===== config.mk =====
export PLATFORM = asap7
export DESIGN_NAME = coord_intersect
export DESIGN_NICKNAME = d
export VERILOG_FILES = /design/src/rtl/coord_intersect.sv
export SDC_FILE = /design/constraint.sdc
export NUM_CORES = 1
export LEC_CHECK = 0
export BUFFER_PORTS_ARGS = -buffer_cell BUFx2_ASAP7_75t_R
export CAP_MARGIN = 20
export CORE_MARGIN = 1
export CORE_UTILIZATION = 50
export CORNER = BC
export CTS_CLUSTER_DIAMETER = 5
export DETAILED_ROUTE_END_ITERATION = 10
export PLACE_DENSITY = 0.73
export SYNTH_ARGS = -nofsm -noshare
export SYNTH_HDL_FRONTEND = slang
export SYNTH_SLANG_ARGS = --single-unit

===== constraint.sdc =====
# times in ps, capacitances in fF
create_clock -name clk -period 540 [get_ports clk]
set_clock_uncertainty 10 [all_clocks]
set_input_delay 108 -clock clk [delete_from_list [all_inputs] [get_ports clk]]
set_output_delay 108 -clock clk [all_outputs]
set_load 5 [all_outputs]

===== src/rtl/coord_intersect.sv =====
// coord_intersect: merges two ascending sparse coordinate streams and emits
// value pairs plus their product at every coordinate present in both.
module coord_intersect #(
    parameter int COORD_W = 4,
    parameter int VAL_W   = 8
) (
    input  logic                 clk,
    input  logic                 rst,
    input  logic                 a_valid,
    output logic                 a_ready,
    input  logic [COORD_W-1:0]   a_coord,
    input  logic [VAL_W-1:0]     a_value,
    input  logic                 a_last,
    input  logic                 b_valid,
    output logic                 b_ready,
    input  logic [COORD_W-1:0]   b_coord,
    input  logic [VAL_W-1:0]     b_value,
    input  logic                 b_last,
    output logic                 out_valid,
    input  logic                 out_ready,
    output logic [COORD_W-1:0]   out_coord,
    output logic [VAL_W-1:0]     out_a,
    output logic [VAL_W-1:0]     out_b,
    output logic [2*VAL_W-1:0]   out_prod,
    output logic                 done,
    output logic [COORD_W:0]     match_cnt
);
    typedef enum logic [1:0] {RUN, DRAIN, DONE} state_t;

    state_t               state_q, state_d;
    logic                 a_fin_q, a_fin_d, b_fin_q, b_fin_d;
    logic                 out_valid_q, out_valid_d;
    logic [COORD_W-1:0]   out_coord_q, out_coord_d;
    logic [VAL_W-1:0]     out_a_q, out_a_d, out_b_q, out_b_d;
    logic [2*VAL_W-1:0]   out_prod_q, out_prod_d;
    logic [COORD_W:0]     cnt_q, cnt_d, match_cnt_q, match_cnt_d;
    logic                 slot_free, load, a_pop, b_pop;
    logic [2*VAL_W-1:0]   prod;

    assign prod = (2*VAL_W)'(a_value) * (2*VAL_W)'(b_value);

    always_comb begin
        slot_free   = !out_valid_q || out_ready;
        load        = 1'b0;
        a_pop       = 1'b0;
        b_pop       = 1'b0;
        state_d     = state_q;
        match_cnt_d = match_cnt_q;
        if (state_q == RUN) begin
            // once one side has finished, the other is simply flushed
            if (a_fin_q)
                b_pop = b_valid;
            else if (b_fin_q)
                a_pop = a_valid;
            else if (a_valid && b_valid) begin
                a_pop = (a_coord < b_coord) || (a_coord == b_coord && slot_free);
                b_pop = (a_coord > b_coord) || (a_coord == b_coord && slot_free);
                load  = (a_coord == b_coord) && slot_free;
            end
        end
        a_fin_d     = a_fin_q || (a_pop && a_last);
        b_fin_d     = b_fin_q || (b_pop && b_last);
        cnt_d       = cnt_q + (COORD_W+1)'(load);
        out_valid_d = load || (out_valid_q && !out_ready);
        out_coord_d = load ? a_coord : out_coord_q;
        out_a_d     = load ? a_value : out_a_q;
        out_b_d     = load ? b_value : out_b_q;
        out_prod_d  = load ? prod : out_prod_q;
        case (state_q)
            RUN:     state_d = (a_fin_d && b_fin_d) ? DRAIN : RUN;
            DRAIN:   state_d = slot_free ? DONE : DRAIN;
            default: begin
                state_d     = RUN;
                match_cnt_d = cnt_q;
                cnt_d       = '0;
                a_fin_d     = 1'b0;
                b_fin_d     = 1'b0;
            end
        endcase
    end

    always_ff @(posedge clk or negedge rst) begin
        if (!rst) begin
            state_q     <= RUN;
            a_fin_q     <= 1'b0;
            b_fin_q     <= 1'b0;
            out_valid_q <= 1'b0;
            out_coord_q <= '0;
            out_a_q     <= '0;
            out_b_q     <= '0;
            out_prod_q  <= '0;
            cnt_q       <= '0;
            match_cnt_q <= '0;
        end else begin
            state_q     <= state_d;
            a_fin_q     <= a_fin_d;
            b_fin_q     <= b_fin_d;
            out_valid_q <= out_valid_d;
            out_coord_q <= out_coord_d;
            out_a_q     <= out_a_d;
            out_b_q     <= out_b_d;
            out_prod_q  <= out_prod_d;
            cnt_q       <= cnt_d;
            match_cnt_q <= match_cnt_d;
        end
    end

    // readies are combinational, so they are masked while reset is held
    assign a_ready   = rst && a_pop;
    assign b_ready   = rst && b_pop;
    assign out_valid = out_valid_q;
    assign out_coord = out_coord_q;
    assign out_a     = out_a_q;
    assign out_b     = out_b_q;
    assign out_prod  = out_prod_q;
    assign done      = (state_q == DONE);
    assign match_cnt = match_cnt_q;
endmodule


==> results_dict.tcl, run 1 <==
set metrics [dict create \
    dr.pass1.iters 3 \
    required_ps 562 \
    tightest_slew_ps 120 \
    slew-limit-headroom 0.623 \
    grt_use_total 0.0888 \
    core_area_um2 126 \
    syn_avg_cell_area_um2 0.127 \
    slew_violations 0 \
    cts_resized 0 \
    hp-class "reg2reg" \
    max_freq_mhz 1980 \
    final_core_util 0.606 \
    h-tree-depth 2 \
    maxCapViolCount 0 \
    rsz0062_at_grt "false" \
    critical_path_class "in2reg" \
    die_h_um 13.4 \
    dieArea_um2 180 \
    final_common_cell "INVx1" \
    crit_path_start_kind "input port" \
    endpoint_kind "flip-flop" \
    path_max_fanout 9 \
    grt_max_degree 50 \
    cts.sinks 51 \
    final.period_utilization 0.934 \
    cts_setup_buffers 0 \
    p_clk_frac 0.092 \
    cts-hold-fix-buffers 0 \
    fill_cells 715 \
    start_util 0.519 \
    drt_iter0_markers 89 \
    ys_ff_latch 51 \
    grt_pass1_wl_mm 2.09 \
    seqPwrFrac 0.235 \
    swShare 0.425 \
    place_area_um2 75.2 \
    powerDensity_nw_per_um2 12300 \
    io_buffers 75 \
    finalSetupTns_ps 0 \
    routedWlPerCell_um 1.72 \
    clock_latency_ps 44 \
    status "finished, final reports clean" \
    vias 4555 \
    post-route-min-period_ps 504 \
    yosysSeqAreaShare 0.297 \
    final_cell_area_um2 76.1 \
    cts.root.buffer_cell "BUFx4" \
    setup_viol 0 \
    dp_hpwl_mm 1.04 \
    finalNetCount 708 \
    grt_pass1_vias 4484 \
    hold_violations 0 \
    routed_via_density 6.27 \
    place.gp.congestion 0.533 \
    overflow 0 \
    area_growth_pct 16.7 \
    worstPathArrival_ps 526 \
    synthCells 515 \
    p_sw_uw 396 \
    n_antenna_cell 0 \
    ir_worst_vdd_v 0.00296 \
    clkSlewWorstSetupHoldPaths_ps 21 \
    yosys_warnings 1 \
    cts_made_buffers 5 \
    p_leak_nw 47.0 \
    die_w_um 13.4 \
    layout_common_cells "99 x INVx1, 91 x AND2x2, 76 x BUFx2, 51 x DFFASRHQNx1, 51 x TIEHIx1" \
    remaining_drc_errors 0 \
    wl_mm 1.25 \
    synth_cell_types 34 \
    drive_gt1_frac 0.456 \
    ioPinCount 76 \
    cts_tree "done" \
    clockBufferDepth 2 \
    p_int_uw 536 \
    synthesis.area_um2 65.2 \
    comb_power_share 0.672 \
    num_rows 41 \
    ant_nets 0 \
]
[synthesized netlist by cell type]
| cell | instances | area, µm² |
|---|---|---|
| NOR3x1 | 1 | 0.160 |
| OA221x2 | 1 | 0.233 |
| BUFx6f | 2 | 0.292 |
| AO22x1 | 1 | 0.131 |
| OR3x1 | 6 | 0.525 |
| OA21x2 | 19 | 1.94 |
| XNOR2x2 | 38 | 6.09 |
| MAJx2 | 13 | 1.71 |
| OR4x1 | 2 | 0.204 |
| AND5x1 | 1 | 0.117 |
| OA222x2 | 1 | 0.175 |
| AND2x2 | 91 | 7.96 |
| AOI21x1 | 4 | 0.467 |
| AO21x1 | 31 | 2.71 |
| NAND2x1 | 24 | 2.10 |
| AO31x2 | 1 | 0.233 |
| FAx1 | 33 | 6.74 |
| BUFx2 | 22 | 1.60 |
| OA211x2 | 6 | 0.700 |
| AND3x1 | 12 | 1.05 |
| NOR2x1 | 15 | 1.31 |
| XNOR2x1 | 2 | 0.350 |
| OR2x2 | 7 | 0.612 |
| DFFASRHQNx1 | 51 | 19.3 |
| AO211x2 | 1 | 0.233 |
| AO32x1 | 3 | 0.350 |
| OA22x2 | 3 | 0.437 |
| OAI21x1 | 5 | 0.583 |
| AND2x4 | 1 | 0.146 |
| XOR2x2 | 8 | 1.28 |
| OR5x1 | 2 | 0.233 |
| TIEHIx1 | 1 | 0.0437 |
| AND4x1 | 8 | 0.816 |
| INVx1 | 99 | 4.33 |
[routing by layer]
layer / global-route usage / wire [µm] / part of all wire
M5: 0.0266 / 50 / 0.040
M3: 0.198 / 670 / 0.54
M4: 0.0140 / 95 / 0.076
M7: 0 / 0 / 0
M6: 0 / 0 / 0
M2: 0.192 / 435 / 0.35
[critical path, stage by stage]
cell and delay (ps):
BUFx2 20, AND2x2 22, XNOR2x2 22, XNOR2x2 27, FAx1 30, INVx1 15
FAx1 30, INVx1 14, FAx1 72, BUFx3 26, AND2x2 16, OA221x2 23
OR4x1 29, OAI21x1 9, AND3x1 23, OR5x1 18, OA211x2 19
[sequential cells by signal, indices dropped and copies added, names as in the netlist]
| register | count |
|---|---|
| a_fin_q | 1 |
| b_fin_q | 1 |
| cnt_q | 5 |
| match_cnt | 5 |
| out_a | 8 |
| out_b | 8 |
| out_coord | 4 |
| out_prod | 16 |
| out_valid | 1 |
| state_q | 2 |
[area by class of cell]
type | count | area [µm²] | area share
repair buffers | 96 | 7.30 | 0.0960
inverters | 99 | 4.33 | 0.0569
well taps | 82 | 2.39 | 0.0314
clock inverters | 1 | 0.0875 | 0.00115
clock buffers | 7 | 0.816 | 0.0107
flip-flops and latches | 51 | 19.3 | 0.254
tie cells | 51 | 2.23 | 0.0293
multi-input cells | 340 | 39.6 | 0.520
[kinds of logic (layout without fill, tap and decap cells)]
family          count (synthesis)  in the layout  share of synthesized area
compound gates                 76             76                      0.126
xor+xnor                       48             48                      0.119
fa+ha+maj                      46             46                      0.129
buf+inv                       123            203                     0.0955
flops                          51             51                      0.297
other cells                     1             51                   0.000671
simple gates                  170            170                      0.234
[worst paths after layout]
path,slack [ps],to,start,cells after the start
setup / recovery,36,out_prod[14]$_DFFE_PN0P_,a_value[0],17
hold / removal,37,match_cnt[4]$_DFFE_PN0N_,cnt_q[4]$_DFF_PN0_,2
setup reg to reg,256,cnt_q[4]$_DFF_PN0_,state_q[1]$_DFF_PN0_,7
hold reg to reg,37,match_cnt[4]$_DFFE_PN0N_,cnt_q[4]$_DFF_PN0_,2
max in group asynchronous,399,out_b[5]$_DFFE_PN0P_,rst,2
min in group asynchronous,49,out_coord[1]$_DFFE_PN0P_,rst,1
[power by group through the flow]
stage / clock network [mW] / registers, mW / logic, mW
floorplan: 0 / 0.217 / 0.523
global placement: 0 / 0.223 / 0.623
detailed placement: 0 / 0.224 / 0.629
CTS: 0.0870 / 0.220 / 0.630
global route: 0.0911 / 0.223 / 0.654
finish: 0.0862 / 0.220 / 0.627
[per-stage QoR]
step | hold slack, ps | total power, mW | setup slack (ps) | std cells
global placement | 37.6 | 0.846 | -7.57 | 719
CTS | 37.2 | 0.937 | 34.0 | 727
floorplan | 36.6 | 0.740 | 0.526 | 565
global route | 38.5 | 0.968 | 19.1 | 727
finish | 37.5 | 0.933 | 35.6 | 727
detailed placement | 38.0 | 0.854 | -13.1 | 719
Note: power is estimated with default switching activity, not from simulation.
==> run 2, diff against run 1 <==
--- a/config.mk
+++ b/config.mk
@@ -12,7 +12,7 @@
 export CORNER = BC
 export CTS_CLUSTER_DIAMETER = 5
 export DETAILED_ROUTE_END_ITERATION = 10
-export PLACE_DENSITY = 0.73
+export PLACE_DENSITY_LB_ADDON = 0.3
 export SYNTH_ARGS = -nofsm -noshare
 export SYNTH_HDL_FRONTEND = slang
 export SYNTH_SLANG_ARGS = --single-unit
==> run 2 against run 1 <==
Effect of this change:
- via count decreased by 1.3%
- sequential share of layout area about the same
- largest cell class unchanged
- fmax up 0.65%
- sequential power about the same
- total power is 0.51% higher
- final cell count down 0.28%
- die area unchanged
- worst setup slack better by 3.3 ps
- critical path depth down 1
- non-clock buffer count decreased by 2
- largest power group unchanged
- clock power barely moved
==> results_dict.tcl, run 2 (synthesized netlist as in run 1, its figures left out) <==
set metrics [dict create \
    largest_register_ff_count 16 \
    routedWlPerCell_um 1.70 \
    dp_hpwl_mm 1.02 \
    dp_worst_setup_slack_ps -7.45 \
    critical_path_class "in2reg" \
    vias 4495 \
    grt_pass1_wl_mm 2.06 \
    cts-hold-fix-buffers 0 \
    cts.sinks 51 \
    overflow 0 \
    core_area_um2 126 \
    powerDensity_nw_per_um2 12300 \
    hp-class "reg2reg" \
    final.period_utilization 0.928 \
    post-route-min-period_ps 501 \
    cts.root.buffer_cell "BUFx4" \
    max_freq_mhz 2000 \
    gr-usage-m2 0.182 \
    fill_cells 694 \
    worstPathArrival_ps 522 \
    place_area_um2 75.0 \
    remaining_drc_errors 0 \
    endpoint_kind "flip-flop" \
    required_ps 560 \
    cpMostUsedCell "FAx1" \
    routed_via_density 6.20 \
    status "finished, final reports clean" \
    slew-limit-headroom 0.452 \
    path_max_fanout 9 \
    rsz0062_at_grt "false" \
    setup_viol 0 \
    maxCapViolCount 0 \
    area_growth_pct 16.5 \
    cpPeakStageDelay_ps 74 \
    cts_setup_buffers 0 \
    wl_mm 1.23 \
    n_antenna_cell 0 \
    crit_path_start_kind "input port" \
    start_util 0.519 \
    grt_use_total 0.0868 \
    place.gp.congestion 0.554 \
    p_leak_nw 47.0 \
    clockBufferDepth 2 \
    grt_use_m4 0.0189 \
    dr.pass1.iters 3 \
    grt_max_degree 54 \
    holdWs_ps 38.1 \
    use_m3 0.193 \
    ir_worst_vdd_v 0.00285 \
    io_buffers 75 \
    cts_made_buffers 5 \
    die_w_um 13.4 \
    busiest_layer "M3" \
    num_rows 41 \
    slew_violations 0 \
    grt_pass1_vias 4478 \
    crit_slowest_cell "FAx1" \
    cts_tree "done" \
    crit_chain "BUFx2, AND2x2, FAx1, INVx1, FAx1, INVx1, FAx1, INVx1, FAx1, OA211x2, AO21x1, OR4x1, OAI21x1, AND3x1, OR5x1, OA211x2" \
    clkSlewWorstSetupHoldPaths_ps 21 \
    dieArea_um2 180 \
    multi_input_area_um2 39.6 \
    die_h_um 13.4 \
    setup_ws_ps 38.8 \
    tightest_slew_ps 175 \
    h-tree-depth 2 \
    layout_common_cells "99 x INVx1, 91 x AND2x2, 75 x BUFx2, 51 x DFFASRHQNx1, 51 x TIEHIx1" \
    p_total_uw 937 \
    final_cell_area_um2 76.0 \
    regArea_um2 19.3 \
    final_common_cell "INVx1" \
    drive_gt1_frac 0.454 \
    clock_latency_ps 44 \
    ioPinCount 76 \
    finalNetCount 706 \
    ant_nets 0 \
    hold_violations 0 \
    drt_iter0_markers 86 \
    cts_resized 0 \
]
## run 2: per-layer routing
layer,wire [µm],up-vias
M7,0,-
M6,0,0
M5,49,0
M4,111,54
M3,658,247
M2,411,2479
M1,-,1715
## run 2: layout make-up
class	instances	share of cell area
clock buffers	7	0.0113
clock inverters	1	0.00115
inverters	99	0.0570
multi-input cells	340	0.521
flip-flops and latches	51	0.255
well taps	82	0.0315
tie cells	51	0.0294
repair buffers	94	0.0939
## run 2: critical path, delay by kind of cell
family	cells	cell delay [ps]
buffers and inverters	4	59
adder cells (fa/ha/maj)	4	176
AND/OR/NAND/NOR	4	92
AO/OA/AOI/OAI	4	81
## run 2: report_power, final
part | switching [mW] | internal, mW
registers | 0.0249 | 0.195
clock network | 0.0463 | 0.0402
logic | 0.323 | 0.308
## run 2: final timing paths
check | endpoint | cells past startpoint | startpoint | slack (ps)
setup / recovery | out_prod[14]$_DFFE_PN0P_ | 16 | b_value[3] | 39
max in group asynchronous | out_a[7]$_DFFE_PN0P_ | 1 | rst | 400
hold reg to reg | out_b[7]$_DFFE_PN0P_ | 2 | out_b[7]$_DFFE_PN0P_ | 38
min in group asynchronous | out_b[0]$_DFFE_PN0P_ | 1 | rst | 84
setup reg to reg | cnt_q[4]$_DFF_PN0_ | 6 | state_q[1]$_DFF_PN0_ | 261
hold / removal | out_b[7]$_DFFE_PN0P_ | 2 | out_b[7]$_DFFE_PN0P_ | 38
## run 2: metrics by stage
stage               std cells  setup TNS, ps   util
finish                    725              0  0.605
global route              725              0  0.605
CTS                       725              0  0.605
detailed placement        717          -7.94  0.598
global placement          717          -3.30  0.598
floorplan                 565              0      -
==> run 3, diff against run 2 <==
--- a/config.mk
+++ b/config.mk
@@ -5,6 +5,7 @@
 export SDC_FILE = /design/constraint.sdc
 export NUM_CORES = 1
 export LEC_CHECK = 0
+export ABC_AREA = 1
 export BUFFER_PORTS_ARGS = -buffer_cell BUFx2_ASAP7_75t_R
 export CAP_MARGIN = 20
 export CORE_MARGIN = 1
==> run 3 against run 2 <==
Effect of this change:
- total power decreased by 6.1%
- fmax increased by 5.6%
- utilization decreased by 2.4 points
- area after synthesis increased by 2.9%
- wire length decreased by 7.9%
- register-to-register slack got worse by 61 ps
- synthesized cell count increased by 8.3%
- final cell count increased by 4.0%
- clock-buffer cell count decreased by 1
- clock power decreased by 2.9%
- global-route usage decreased by 0.60 points
- sequential share of layout area decreased by 0.054 points
- largest power group unchanged
- highest routed layer unchanged
==> results_dict.tcl, run 3 <==
set metrics [dict create \
    status "finished, final reports clean" \
    slew_violations 0 \
    num_rows 42 \
    die_w_um 13.6 \
    synthesis.area_um2 67.1 \
    final.period_utilization 0.879 \
    h-tree-depth 2 \
    slew-limit-headroom 0.622 \
    finalSetupTns_ps 0 \
    cts_made_buffers 5 \
    powerDensity_nw_per_um2 11600 \
    core_area_um2 131 \
    final_core_util 0.581 \
    cpPeakStageDelay_ps 61 \
    dp_hpwl_um 931 \
    regArea_um2 19.3 \
    final_cell_area_um2 76.1 \
    synthTopCellsByArea "DFFASRHQNx1 29%, FAx1 10%, AND2x2 9.1%, NOR2x1 8.5%, INVx1 8.1%" \
    critical_path_class "in2reg" \
    hp-class "reg2reg" \
    reg2reg_depth 9 \
    place.gp.congestion 0.558 \
    setup_ws_ps 65.3 \
    synthArstFlopShare 1.00 \
    yosysSeqAreaShare 0.288 \
    syn_avg_cell_area_um2 0.120 \
    multi_input_area_um2 39.9 \
    n_antenna_cell 0 \
    wl_mm 1.13 \
    overflow 0 \
    crit_path_start "b_value[6]" \
    p_leak_nw 45.4 \
    cpMostUsedCell "AO21x1" \
    required_ps 562 \
    start_util 0.512 \
    routed_via_density 5.98 \
    clkSlewWorstSetupHoldPaths_ps 23 \
    cts-hold-fix-buffers 0 \
    cts_tree "done" \
    grt_pass1_vias 4503 \
    hold_violations 0 \
    setup_viol 0 \
    cts.sinks 51 \
    routedWlPerCell_um 1.50 \
    whs_path_depth 2 \
    ir_worst_vdd_v 0.00337 \
    dr.pass1.iters 2 \
    routed-wl-m3_um 577 \
    drt_iter0_markers 89 \
    dp_worst_setup_slack_ps 17.7 \
    ant_nets 0 \
    ff2ff_setup_slack_ps 200 \
    clock_latency_ps 45 \
    yosys.area.top_type "DFFASRHQNx1" \
    path_max_fanout 11 \
    grt_use_total 0.0807 \
    synthFlopType "DFFASRHQNx1" \
    endpoint_kind "flip-flop" \
    yosys_warnings 1 \
    worstPathArrival_ps 497 \
    reg2reg_to "out_prod[9]$_DFFE_PN0P_" \
    area_growth_pct 13.5 \
    holdPathEnd "match_cnt[2]$_DFFE_PN0N_" \
    max_freq_mhz 2110 \
    grt_pass1_wl_mm 1.94 \
    io_buffers 75 \
    final_common_cell "INVx1" \
    cts_resized 0 \
    yosysMostFrequentCell "INVx1" \
    r2r_start "state_q[1]$_DFF_PN0_" \
    largest_register_ff_count 16 \
    ys_ff_latch 51 \
    cts.root.buffer_cell "BUFx4" \
    dr_wl_m4_um 105 \
    fill_cells 740 \
    finalNetCount 733 \
    tightest_slew_ps 121 \
    grt_max_degree 48 \
    remaining_drc_errors 0 \
    layout_common_cells "124 x INVx1, 75 x BUFx2, 70 x AND2x2, 65 x NOR2x1" \
    hp-start "match_cnt[2]$_DFFE_PN0N_" \
    crit_chain "BUFx2, AND2x2, AO21x1, OA21x2, XOR2x2, FAx1, INVx1, FAx1, INVx1, FAx1, XNOR2x2, NOR2x1, AO21x1, AO21x1, AOI21x1, XOR2x1, AO21x1" \
    die_h_um 13.6 \
    crit_path_start_kind "input port" \
    cts_setup_buffers 0 \
    rsz0062_at_grt "false" \
    clockBufferDepth 2 \
    maxCapViolCount 0 \
    ioPinCount 76 \
    synth_cell_types 33 \
    post-route-min-period_ps 475 \
    drive_gt1_frac 0.318 \
    vias 4512 \
    crit_slowest_cell "FAx1" \
    post_synth_most_frequent_cells "124 x INVx1, 70 x AND2x2, 65 x NOR2x1" \
    yosys.area.top_type_share 0.288 \
    drt-m2-wl_um 396 \
    synthCells 558 \
    dieArea_um2 185 \
    place_area_um2 75.2 \
]
==> run 3: final cells by class <==
class	count	area share
Clock buffer	6	0.00900
Clock inverter	2	0.00249
Inverter	126	0.0728
Multi-Input combinational cell	355	0.524
Sequential cell	51	0.254
Tap cell	84	0.0322
Tie cell	51	0.0293
Timing Repair Buffer	79	0.0764
==> run 3: cells by family (layout without fill, tap and decap cells) <==
| kind of cell | count (synthesis) | count (layout) | share of synthesized area |
|---|---|---|---|
| other cells | 1 | 51 | 0.000652 |
| simple gates | 182 | 182 | 0.250 |
| compound gates | 103 | 103 | 0.155 |
| buf+inv | 151 | 213 | 0.117 |
| flops | 51 | 51 | 0.288 |
| fa+ha+maj | 35 | 35 | 0.104 |
| xor+xnor | 35 | 35 | 0.0856 |
==> run 3: worst max path at each step <==
| stage | endpoint |
|---|---|
| 3_3_place_gp | out_prod[13]$_DFFE_PN0P_ |
| 2_1_floorplan | out_prod[13]$_DFFE_PN0P_ |
| 6_report | out_prod[13]$_DFFE_PN0P_ |
| 4_1_cts | out_prod[13]$_DFFE_PN0P_ |
| 3_5_place_dp | out_prod[13]$_DFFE_PN0P_ |
| 5_1_grt | out_prod[13]$_DFFE_PN0P_ |
==> run 3: critical path: cells and delay by family <==
| family | cells | cell delay, ps |
|---|---|---|
| AO/OA/AOI/OAI | 6 | 103 |
| AND/OR/NAND/NOR | 2 | 32 |
| buffers and inverters | 3 | 51 |
| adder cells (fa/ha/maj) | 3 | 122 |
| XOR/XNOR | 3 | 76 |
==> run 3: power breakdown <==
group          leakage, nW  switching (mW)  internal (mW)  total, mW
Clock                0.680          0.0504         0.0335     0.0839
Combinational         38.9           0.311          0.247      0.557
Sequential            5.83          0.0403          0.199      0.239
==> run 3: metal layers <==
layer,part of all wire,up-vias,track usage
M7,0,-,0
M6,0,0,0
M5,0.048,0,0.0276
M4,0.093,52,0.0279
M3,0.51,211,0.169
M2,0.35,2503,0.170
M1,-,1746,-
==> run 3: through the flow <==
stage                     std cells  total power [mW]  hold slack, ps
after global placement          746             0.798            36.4
after CTS                       754             0.886            37.2
final                           754             0.881            37.1
after detailed placement        746             0.803            36.4
after floorplan                 608             0.717            38.0
after global routing            754             0.915            38.9
